**config.mk**
```make
export PLATFORM = ihp-sg13g2
export DESIGN_NAME = tnn_feature_loader
export DESIGN_NICKNAME = d
export VERILOG_FILES = /design/src/rtl/tnn_pkg.sv /design/src/rtl/tnn_quantizer.sv /design/src/rtl/tnn_feature_loader.sv
export SDC_FILE = /design/constraint.sdc
export NUM_CORES = 1
export LEC_CHECK = 0
export ABC_AREA = 1
export BUFFER_PORTS_ARGS = -buffer_cell sg13g2_buf_2
export CORE_UTILIZATION = 57
export CTS_BUF_LIST = sg13g2_buf_2 sg13g2_buf_4 sg13g2_buf_8
export DETAILED_ROUTE_END_ITERATION = 10
export GPL_TIMING_DRIVEN = 1
export PLACE_DENSITY = 0.86
export SETUP_SLACK_MARGIN = 0.1
export SYNTH_ARGS = -nofsm -noshare
export SYNTH_HDL_FRONTEND = slang
export SYNTH_SLANG_ARGS = --single-unit
export TNS_END_PERCENT = 1
```
**constraint.sdc**
```tcl
create_clock -name clk -period 2.8 [get_ports clk]
set_input_delay 0 -clock clk [delete_from_list [all_inputs] [get_ports clk]]
set_output_delay 0 -clock clk [all_outputs]
set_load 0.005 [all_outputs]
```
**src/rtl/tnn_pkg.sv**
```systemverilog
`default_nettype none
// ============================================================================
// Module   : tnn_pkg
// Purpose  : Shared types and constants for the TNN feature loader.
// Revision : 1.0 - initial release
// ============================================================================
package tnn_pkg;

  typedef enum logic [1:0] {
    ST_COLLECT = 2'd0,
    ST_SETTLE  = 2'd1,
    ST_OUTPUT  = 2'd2
  } state_t;

  localparam int FRAME_CNT_W = 16;

endpackage
`default_nettype wire

```
**src/rtl/tnn_quantizer.sv**
```systemverilog
`default_nettype none
// ============================================================================
// Module   : tnn_quantizer
// Purpose  : Round-to-nearest reduction of a raw sample to FEAT_BITS, saturating.
// Revision : 1.0 - initial release
// ============================================================================
module tnn_quantizer #(
  parameter int IN_BITS   = 8,
  parameter int FEAT_BITS = 4
) (
  input  logic [IN_BITS-1:0]   i_sample,
  output logic [FEAT_BITS-1:0] o_feat
);

  localparam int c_SHIFT = IN_BITS - FEAT_BITS;

  generate
    if (c_SHIFT == 0) begin : g_passthru
      assign o_feat = i_sample;
    end else begin : g_round
      localparam logic [IN_BITS:0] c_HALF = {{IN_BITS{1'b0}}, 1'b1} << (c_SHIFT - 1);
      localparam logic [IN_BITS:0] c_MAX  = {{(IN_BITS + 1 - FEAT_BITS){1'b0}}, {FEAT_BITS{1'b1}}};

      logic [IN_BITS:0] w_sum;
      logic [IN_BITS:0] w_shift;

      // One extra bit keeps the rounding carry of a full-scale sample.
      assign w_sum   = {1'b0, i_sample} + c_HALF;
      assign w_shift = w_sum >> c_SHIFT;
      assign o_feat  = (w_shift > c_MAX) ? c_MAX[FEAT_BITS-1:0] : w_shift[FEAT_BITS-1:0];
    end
  endgenerate

endmodule
`default_nettype wire

```
**src/rtl/tnn_feature_loader.sv**
```systemverilog
`default_nettype none
// ============================================================================
// Module   : tnn_feature_loader
// Purpose  : Packs quantized samples into a feature frame, waits for the
//            combinational classifier and hands its prediction downstream.
// Revision : 1.0 - initial release
// ============================================================================
module tnn_feature_loader
  import tnn_pkg::*;
#(
  parameter int FEAT_CNT      = 12,
  parameter int FEAT_BITS     = 4,
  parameter int IN_BITS       = 8,
  parameter int CLASS_CNT     = 6,
  parameter int SETTLE_CYCLES = 1
) (
  input  logic                          clk,
  input  logic                          rst,
  input  logic                          in_valid,
  output logic                          in_ready,
  input  logic [IN_BITS-1:0]            in_data,
  input  logic                          in_last,
  output logic [FEAT_CNT*FEAT_BITS-1:0] features,
  input  logic [$clog2(CLASS_CNT)-1:0]  prediction,
  output logic                          out_valid,
  input  logic                          out_ready,
  output logic [$clog2(CLASS_CNT)-1:0]  out_class,
  output logic                          err_frame,
  output logic [FRAME_CNT_W-1:0]        frame_cnt
);

  localparam int IDX_W = (FEAT_CNT > 1) ? $clog2(FEAT_CNT) : 1;
  localparam int CNT_W = $clog2(SETTLE_CYCLES + 1);

  localparam logic [IDX_W-1:0] c_IDX_LAST    = IDX_W'(FEAT_CNT - 1);
  localparam logic [CNT_W-1:0] c_SETTLE_LOAD = CNT_W'(SETTLE_CYCLES);
  localparam logic [CNT_W-1:0] c_SETTLE_ONE  = CNT_W'(1);

  state_t                          r_state;
  state_t                          w_state_nxt;
  logic [IDX_W-1:0]                r_idx;
  logic [CNT_W-1:0]                r_settle_cnt;
  logic [FEAT_CNT*FEAT_BITS-1:0]   r_features;
  logic [$clog2(CLASS_CNT)-1:0]    r_out_class;
  logic                            r_err;
  logic [FRAME_CNT_W-1:0]          r_frame_cnt;

  logic                            w_in_ready;
  logic                            w_out_valid;
  logic                            w_accept;
  logic                            w_at_last;
  logic                            w_settle_done;
  logic [FEAT_BITS-1:0]            w_q;

  tnn_quantizer #(
    .IN_BITS   (IN_BITS),
    .FEAT_BITS (FEAT_BITS)
  ) u_quant (
    .i_sample (in_data),
    .o_feat   (w_q)
  );

  assign in_ready      = w_in_ready & ~rst;
  assign w_accept      = in_valid & in_ready;
  assign w_at_last     = (r_idx == c_IDX_LAST);
  assign w_settle_done = (r_state == ST_SETTLE) && (r_settle_cnt == c_SETTLE_ONE);

  always_ff @(posedge clk) begin
    if (rst) begin
      r_state <= ST_COLLECT;
    end else begin
      r_state <= w_state_nxt;
    end
  end

  always_comb begin
    w_state_nxt = r_state;
    w_in_ready  = 1'b0;
    w_out_valid = 1'b0;
    case (r_state)
      ST_COLLECT: begin
        w_in_ready = 1'b1;
        // A missing in_last on the final slot still completes the frame.
        if (w_accept && w_at_last) begin
          w_state_nxt = ST_SETTLE;
        end
      end
      ST_SETTLE: begin
        if (w_settle_done) begin
          w_state_nxt = ST_OUTPUT;
        end
      end
      ST_OUTPUT: begin
        w_out_valid = 1'b1;
        if (out_ready) begin
          w_state_nxt = ST_COLLECT;
        end
      end
      default: w_state_nxt = ST_COLLECT;
    endcase
  end

  always_ff @(posedge clk) begin
    if (rst) begin
      r_idx        <= '0;
      r_settle_cnt <= '0;
      r_features   <= '0;
      r_out_class  <= '0;
      r_err        <= 1'b0;
      r_frame_cnt  <= '0;
    end else begin
      r_err <= w_accept && (w_at_last ? ~in_last : in_last);

      if (w_accept) begin
        for (int k = 0; k < FEAT_CNT; k++) begin
          if (r_idx == IDX_W'(k)) begin
            r_features[k*FEAT_BITS +: FEAT_BITS] <= w_q;
          end
        end
        // Early in_last drops the frame; stale slots get overwritten later.
        r_idx        <= (w_at_last || in_last) ? '0 : r_idx + 1'b1;
        r_settle_cnt <= c_SETTLE_LOAD;
      end

      if (r_state == ST_SETTLE) begin
        r_settle_cnt <= r_settle_cnt - 1'b1;
        if (w_settle_done) begin
          r_out_class <= prediction;
        end
      end

      if (w_out_valid && out_ready) begin
        r_frame_cnt <= r_frame_cnt + 1'b1;
      end
    end
  end

  assign out_valid = w_out_valid;
  assign features  = r_features;
  assign out_class = r_out_class;
  assign err_frame = r_err;
  assign frame_cnt = r_frame_cnt;

endmodule
`default_nettype wire
```
==> reports/metrics.yaml, run 1 <==
run_status:
  status: "finished, violations left"
  violations: "fanout limit"
min_path:
  hold_class: "primary input to flop"
  hp-start: "in_data[7]"
run:
  maxCapViolCount: 0
sta:
  clock.fmax_mhz: 615
  period_share: 0.581
  hold_viol_final: 0
  relSlewSlack: 0.882
  hold_slack_ns: 0.0634
  rsz0062_at_grt: "no"
  tns_ns: 0
  post-route-min-period_ns: 1.63
  drv_fanout: 1
  worst_pin_slew_ns: 0.296
  finalSetupViolCount: 0
  finalClockSkew_ns: 0.00453
  drv_slew: 0
setup_path:
  reg2reg_depth: 9
  cp_slowest_cell: "dfrbpq_1"
  cp_top_family: "simple AND/OR/NAND/NOR gates"
  critPathBufInv: 3
  criticalPathCategory: "flop to flop"
  endpoint: "features[10]"
  timing.rr.start: "r_state[0]"
  crit_chain: "nor3_1, nand2_2, buf_1, nor3_1, inv_1, nor3_1, inv_1, o21ai_1, a21oi_1"
  cp_num_cells: 9
  r2r_end: "features[10]"
  max_stage_delay_ns: 0.22
  crit_fanout: 6
  arrival_ns: 1.83
  required_ns: 3.01
  cp-start-kind: "flop"
  cpMostUsedCell: "nor3_1"
  cp-end-kind: "flop"
  rrSetupSlack_ns: 1.17
  startpoint: "r_state[0]"
finish:
  num-nets-final: 582
  nFillCells: 432
  synthToLayoutAreaGrowth_pct: 31.3
  diodes: 0
  drive_above_1_share: 0.183
  final_cell_mix: "86 x inv_1, 82 x buf_2, 75 x dfrbpq_1, 75 x tiehi, 59 x a21oi_1"
  final_common_cell: "inv_1"
  post-route-cell-area_mm2: 0.00795
die:
  core_mm2: 0.0101
  dieWidth_um: 138
  ioPinCount: 86
  start_util: 0.600
  die_y_um: 138
  rows: 26
  nWellTaps: 0
  die-area_mm2: 0.0191
grt:
  grt-ovfl-total: 0
  grt_max_degree: 17
  grt_pass1_vias: 2936
  grt_pass1_wl_um: 18700
  antenna_found_initial: 0
  grt_use_total: 0.0874
clocking:
  cts.sinks: 75
  ctsRootBufferMaster: "buf_4"
  insertion_delay_ns: 0.33
  clockBufferDepth: 2
  numCtsBuffers: 17
  cts_tree: "built"
  h-tree-depth: 4
  path_clk_slew_ns: 0.03
logic_synthesis:
  synthTopCellsByArea: "dfrbpq_1 61%, a21oi_1 8.8%, o21ai_1 8.4%, inv_1 7.3%, nor3_1 3.9%"
  synth_top_cell_by_area: "dfrbpq_1"
  netlist_area_mm2: 0.00606
  ys_types: 23
  ys_seq_area_frac: 0.607
  syn_inst: 376
  ys_warn_count: 1
  ys_ff_latch: 75
  postSynthAreaPerCell_um2: 16.1
  synth_top_area_frac: 0.607
detailed_routing:
  wl_um: 11800
  first_pass_iters: 4
  via_per_inst: 5.19
  drc: 0
  num_vias: 2954
  wl_per_cell_um: 20.8
  antenna_left: 0
  drtIter0Drc: 180
placement:
  hpwl_um: 9180
  io_buffers: 82
  dpl_cell_area_mm2: 0.00737
  place_congestion: 0.512
power_and_ir_drop:
  switchingPower_w: 0.000335
  seq_power_share: 0.648
  powerDensity_mw_per_mm2: 284
  ir_drop_mv: 2.76
  p_leak_nw: 181
  swShare: 0.148
  p_int_w: 0.00193
  p_clk_frac: 0.313
  comb_power_share: 0.039
[stage by stage]
step | total power [W] | setup WS, ns | utilization | instances
after floorplan | 0.00153 | 1.47 | - | 450
after global routing | 0.00233 | 1.02 | 0.788 | 569
after CTS | 0.00227 | 1.21 | 0.788 | 569
final | 0.00226 | 1.17 | 0.788 | 569
after detailed placement | 0.00156 | 1.24 | 0.730 | 537
after global placement | 0.00155 | 1.30 | 0.730 | 537
[flip-flops by register name, indices dropped and copies added, names as in the netlist]
register / cells
out_class: 3
features: 48
frame_cnt: 16
r_state: 2
r_idx: 4
err_frame: 1
r_settle_cnt: 1
[worst min path at each step]
| stage | slack, ns | endpoint | depth (start not counted) |
|---|---|---|---|
| CTS | 0.05 | features[47] | 4 |
| detailed placement | 0.15 | err_frame | 2 |
| global placement | 0.16 | err_frame | 2 |
| global route | 0.06 | features[27] | 4 |
| floorplan | 0.07 | err_frame | 1 |
| finish | 0.06 | features[47] | 4 |
[cell families (layout without fill, tap and decap cells)]
family,after synthesis,after routing,share of synthesized area
other,1,75,0.00120
and+or+nand+nor,89,89,0.125
AOI/OAI and AO/OA,117,117,0.177
xor gates and xnor gates,1,1,0.00240
DFF,75,75,0.607
buffers and inverters,93,212,0.0881
[power groups by stage]
stage	registers (W)	logic, W	clock network [W]
finish	0.00147	0.0000871	0.000708
global route	0.00146	0.0000984	0.000764
CTS	0.00147	0.0000840	0.000724
detailed placement	0.00148	0.0000759	0
global placement	0.00148	0.0000736	0
floorplan	0.00148	0.0000477	0
[cells in the mapped netlist (all sizes together)]
master / n
inv: 82
dfrbpq: 75
a21oi: 59
o21ai: 56
nor2: 29
nor3: 28
nand2: 15
buf: 11
nand3: 6
nor2b: 4
and2: 2
nand2b: 2
nand4: 2
a21o: 1
a221oi: 1
nand3b: 1
tiehi: 1
xnor2: 1
[metal layers]
layer / GRT usage / wire length [µm]
Metal2: 0.243 / 6660
Metal3: 0.121 / 4660
Metal4: 0.00244 / 503
Metal5: 0 / 0
[worst min-delay path, delay by kind of cell]
family,cells,cell delay (ns)
AO/OA/AOI/OAI,3,0.29
buffers and inverters,1,0.07
[final cells by class]
class | instances | area, µm² | share of cell area
multi-input cells | 207 | 1840 | 0.232
clock buffers | 17 | 392 | 0.0493
repair buffers | 108 | 1020 | 0.129
inverters | 82 | 452 | 0.0568
tie cells | 75 | 544 | 0.0684
flip-flops and latches | 75 | 3670 | 0.462
clock inverters | 5 | 27.2 | 0.00342
[repair_timing]
action	CTS	global route
resized for setup	0	0
setup buffers	0	0
hold buffers	10	0
endpoints found under the hold margin	17	0
(Power assumes the default switching activity.)
==> run 2: changes to the inputs <==
--- a/config.mk
+++ b/config.mk
@@ -7,11 +7,11 @@
 export LEC_CHECK = 0
 export ABC_AREA = 1
 export BUFFER_PORTS_ARGS = -buffer_cell sg13g2_buf_2
-export CORE_UTILIZATION = 57
+export CORE_UTILIZATION = 50
 export CTS_BUF_LIST = sg13g2_buf_2 sg13g2_buf_4 sg13g2_buf_8
 export DETAILED_ROUTE_END_ITERATION = 10
 export GPL_TIMING_DRIVEN = 1
-export PLACE_DENSITY = 0.86
+export PLACE_DENSITY = 0.8
 export SETUP_SLACK_MARGIN = 0.1
 export SYNTH_ARGS = -nofsm -noshare
 export SYNTH_HDL_FRONTEND = slang
==> constraint.sdc (replaced) <==
create_clock -name clk -period 1.3 [get_ports clk]
set_input_delay 0 -clock clk [delete_from_list [all_inputs] [get_ports clk]]
set_output_delay 0 -clock clk [all_outputs]
set_load 0.005 [all_outputs]
==> run 2 against run 1 <==
Non-clock buffer count grew 26. Sequential share of layout area shrank 1.6 points. Largest cell class unchanged. Sequential power grew 110%. Cell count grew 4.6%. The flow finishes with violations (fanout limit, setup timing). Highest routed layer unchanged.
==> reports/metrics.yaml, run 2 (synthesis results as in run 1) <==
run_status:
  status: "finished, violations left"
  violations: "fanout limit, setup timing"
finish:
  synthToLayoutAreaGrowth_pct: 36.0
  final_common_cell: "buf_2"
  drive_above_1_share: 0.232
  diodes: 0
  largest_reg_flops: 48
  num-nets-final: 608
  final_cell_mix: "86 x buf_2, 75 x tiehi, 74 x dfrbpq_1"
  post-route-cell-area_mm2: 0.00824
sta:
  hold_slack_ns: 0.0564
  finalClockSkew_ns: 0.00530
  drv_slew: 0
  relSlewSlack: 0.904
  hold_viol_final: 0
  tns_ns: -0.413
  period_share: 1.07
  rsz0062_at_grt: "yes"
  clock.fmax_mhz: 716
  worst_pin_slew_ns: 0.241
  post-route-min-period_ns: 1.40
  finalSetupViolCount: 8
  fin_ws_ns: -0.0958
  drv_fanout: 1
clocking:
  clockBufferDepth: 2
  h-tree-depth: 4
  insertion_delay_ns: 0.33
  cts.sinks: 75
  path_clk_slew_ns: 0.03
  numCtsBuffers: 17
  cts_tree: "built"
  ctsRootBufferMaster: "buf_4"
detailed_routing:
  antenna_left: 0
  first_pass_iters: 4
  drc: 0
  via_per_inst: 5.08
  drtIter0Drc: 230
  num_vias: 3022
  wl_um: 12400
  wl_per_cell_um: 20.8
setup_path:
  required_ns: 1.52
  crit_chain: "inv_4, nand3_1, nor2_2, nand4_1, nor3_2, nand4_1, buf_2, nor3_2, buf_1, nand3_1, nand2_1, nor2b_1"
  timing.rr.start: "r_state[0]"
  crit_fanout: 4
  criticalPathCategory: "flop to flop"
  cp-start-kind: "flop"
  cp-end-kind: "flop"
  r2r_end: "frame_cnt[15]"
  rrSetupSlack_ns: -0.1
  max_stage_delay_ns: 0.20
  cp_slowest_cell: "dfrbpq_2"
  arrival_ns: 1.61
  reg2reg_depth: 12
grt:
  grt_use_total: 0.0822
  grt_max_degree: 17
  grt_pass1_vias: 3034
  antenna_found_initial: 0
  grt_pass1_wl_um: 19500
  grt-ovfl-total: 0
placement:
  io_buffers: 82
  place_congestion: 0.552
  dp_slack_ns: -0.0925
  hpwl_um: 9410
  dpl_cell_area_mm2: 0.00752
min_path:
  hp-start: "in_data[7]"
  min_delay_path_depth: 4
  hold_class: "primary input to flop"
  holdPathEnd: "features[23]"
die:
  start_util: 0.523
  core_mm2: 0.0116
  dieWidth_um: 145
  rows: 28
  ioPinCount: 86
  die-area_mm2: 0.0210
  nWellTaps: 0
  die_y_um: 145
power_and_ir_drop:
  powerDensity_mw_per_mm2: 593
  p_leak_nw: 253
  ir_drop_mv: 6.39
  total_power_w: 0.00488
run:
  maxCapViolCount: 0
-- run 2: critical path: cells and delay by family (launching register included) --
kind          cells  cell delay (ns)
buf+inv           3             0.25
flops             1             0.20
simple gates      9             0.83
-- run 2: area by class of cell --
type                    count  area, µm²
inverters                  82        475
flip-flops and latches     75       3680
tie cells                  75        544
clock buffers              17        392
fillers                   575       3350
clock inverters             5       27.2
multi-input cells         207       1930
repair buffers            134       1190
-- run 2: power by group --
part	internal (W)	switching (W)	total (W)
combinational	0.0000621	0.000129	0.000191
clock	0.000938	0.000596	0.00153
sequential	0.00315	0.00000955	0.00316
total	0.00415	0.000735	0.00488
-- run 2: timing repair --
item | in CTS | in global routing
setup endpoints to repair | 44 | 58
setup buffers | 7 | 2
pin swaps | 5 | 5
resized for setup | 22 | 10
hold endpoints to repair | 16 | 0
hold buffers | 7 | 0
-- run 2: metrics by stage --
stage          instances   util
2_1_floorplan        450      -
3_3_place_gp         557  0.649
6_report             595  0.711
3_5_place_dp         557  0.649
4_1_cts              593  0.706
5_1_grt              595  0.711
-- run 2: how the worst max path moves through the flow --
stage,startpoint,to,cells past startpoint
4_1_cts,r_state[0],frame_cnt[15],10
3_5_place_dp,r_state[0],frame_cnt[15],10
3_3_place_gp,r_state[0],frame_cnt[15],10
6_report,r_state[0],frame_cnt[15],12
5_1_grt,r_state[0],frame_cnt[15],12
2_1_floorplan,r_state[0],frame_cnt[15],10
-- run 2: routing by layer --
layer | track usage | part of all wire | vias up | wire [µm]
Metal1 | - | - | 1640 | -
Metal2 | 0.232 | 0.57 | 1304 | 7070
Metal4 | 0.000217 | 0.041 | 0 | 505
Metal5 | 0 | 0 | - | 0
Metal3 | 0.112 | 0.39 | 78 | 4790
==> run 3: changes to the inputs <==
--- a/config.mk
+++ b/config.mk
@@ -7,6 +7,7 @@
 export LEC_CHECK = 0
 export ABC_AREA = 1
 export BUFFER_PORTS_ARGS = -buffer_cell sg13g2_buf_2
+export CORE_MARGIN = 25
 export CORE_UTILIZATION = 50
 export CTS_BUF_LIST = sg13g2_buf_2 sg13g2_buf_4 sg13g2_buf_8
 export DETAILED_ROUTE_END_ITERATION = 10
==> run 3 against run 2 <==
Largest power group unchanged. Sequential share of layout area is 0.39 points higher. Register-to-register slack better by 0.09 ns. Combinational power hardly changed. The flow still finishes with violations (fanout limit, setup timing). Cell count is 0.67% lower. Die area is 22% higher.
==> reports/metrics.yaml, run 3 (synthesis results as in run 1) <==
power_and_ir_drop:
  ir_drop_mv: 11.1
  powerDensity_mw_per_mm2: 597
  p_leak_nw: 250
  total_power_w: 0.00488
die:
  die-area_mm2: 0.0256
  die_y_um: 160
  core_mm2: 0.0116
  ioPinCount: 86
  dieWidth_um: 160
  nWellTaps: 0
  rows: 28
  start_util: 0.523
min_path:
  hold_class: "primary input to flop"
  hp-start: "in_data[7]"
  min_delay_path_depth: 4
  holdPathEnd: "features[19]"
finish:
  instances_no_fill: 591
  fin_util: 0.705
  synthToLayoutAreaGrowth_pct: 34.8
  post-route-cell-area_mm2: 0.00816
  diodes: 0
  final_common_cell: "buf_2"
  largest_reg_flops: 48
  final_cell_mix: "86 x buf_2, 76 x inv_1, 75 x tiehi"
  num-nets-final: 604
  drive_above_1_share: 0.215
sta:
  clock.fmax_mhz: 765
  hold_slack_ns: 0.0646
  hold_viol_final: 0
  finalClockSkew_ns: 0.00416
  rsz0062_at_grt: "yes"
  relSlewSlack: 0.894
  fin_ws_ns: -0.00744
  finalSetupViolCount: 1
  drv_fanout: 1
  period_share: 1.01
  worst_pin_slew_ns: 0.266
  post-route-min-period_ns: 1.31
  drv_slew: 0
clocking:
  ctsRootBufferMaster: "buf_4"
  clockBufferDepth: 2
  insertion_delay_ns: 0.33
  cts.sinks: 75
  h-tree-depth: 4
  path_clk_slew_ns: 0.03
  cts_tree: "built"
  numCtsBuffers: 17
grt:
  grt-busiest-layer: "Metal2"
  grt-ovfl-total: 0
  grt_util_metal4: 0.00174
  grt_use_total: 0.0688
  antenna_found_initial: 0
  grt_use_metal3: 0.101
  grt_max_degree: 17
  grt_pass1_wl_um: 19700
  grt_pass1_vias: 3050
  metal2_usage: 0.181
placement:
  dpl_cell_area_mm2: 0.00755
  hpwl_um: 9900
  place_congestion: 0.542
  placedCellCount: 561
  io_buffers: 82
detailed_routing:
  drc: 0
  first_pass_iters: 4
  wl_um: 12600
  drtIter0Drc: 165
  antenna_left: 0
  wl_per_cell_um: 21.3
  via_per_inst: 5.03
  num_vias: 2971
run_status:
  status: "finished, violations left"
  violations: "fanout limit, setup timing"
setup_path:
  rrSetupSlack_ns: -0.007
  cp-end-kind: "flop"
  required_ns: 1.51
  reg2reg_depth: 11
  r2r_end: "frame_cnt[15]"
  cp-start-kind: "flop"
  arrival_ns: 1.52
  crit_fanout: 4
  timing.rr.start: "r_state[0]"
  criticalPathCategory: "flop to flop"
run:
  maxCapViolCount: 0
[run 3: changes by cell type in the layout (fill, tap and decap cells not counted), sizes merged]
cell  previous run  this run
buf            144       140
[run 3: worst max-delay path by stage]
stage,cells after the start,endpoint,start
after detailed placement,10,frame_cnt[15],r_state[0]
after global placement,10,frame_cnt[15],r_state[0]
after global routing,11,frame_cnt[15],r_state[0]
after floorplan,10,frame_cnt[15],r_state[0]
final,11,frame_cnt[15],r_state[0]
after CTS,11,frame_cnt[15],r_state[0]
[run 3: cell type report]
| class | count | area (µm²) |
|---|---|---|
| timing repair buffer | 130 | 1160 |
| clock inverter | 5 | 27.2 |
| fill | 602 | 3420 |
| multi-input combinational | 207 | 1890 |
| tie | 75 | 544 |
| inverter | 82 | 470 |
| clock buffer | 17 | 392 |
| sequential | 75 | 3680 |
[run 3: per-stage QoR]
| stage | TNS (ns) | setup WS, ns |
|---|---|---|
| 4_1_cts | -0.0248 | -0.0248 |
| 3_5_place_dp | -0.0807 | -0.0595 |
| 2_1_floorplan | -0.0628 | -0.0316 |
| 3_3_place_gp | -0.00814 | -0.00814 |
| 5_1_grt | -0.844 | -0.138 |
| 6_report | -0.00744 | -0.00744 |
[run 3: metal layers]
metal,routed length [µm],vias up
Metal4,436,2
Metal3,5220,66
Metal5,5,-
Metal1,-,1627
Metal2,6950,1276
[run 3: critical path, stage by stage, from the launching register on]
cell      delay (ns)
dfrbpq_2        0.20
inv_4           0.03
nand3_1         0.09
nor2_2          0.07
nand4_1         0.14
nor3_2          0.12
nand4_1         0.10
buf_2           0.11
nor3_2          0.13
nand2_2         0.07
nand2b_1        0.04
nor2b_1         0.09
[run 3: what timing repair did]
| item | in CTS | in global routing |
|---|---|---|
| hold buffers | 7 | 0 |
| pin swaps | 1 | 1 |
| gates resized for setup | 14 | 5 |
| endpoints found under the hold margin | 16 | 0 |
| setup endpoints to repair | 32 | 55 |
| setup buffers | 1 | 0 |
[run 3: where the power goes]
group / switching, W / internal [W] / total, W
Sequential: 0.00000995 / 0.00315 / 0.00316
Clock: 0.000591 / 0.000937 / 0.00153
Combinational: 0.000127 / 0.0000625 / 0.000189
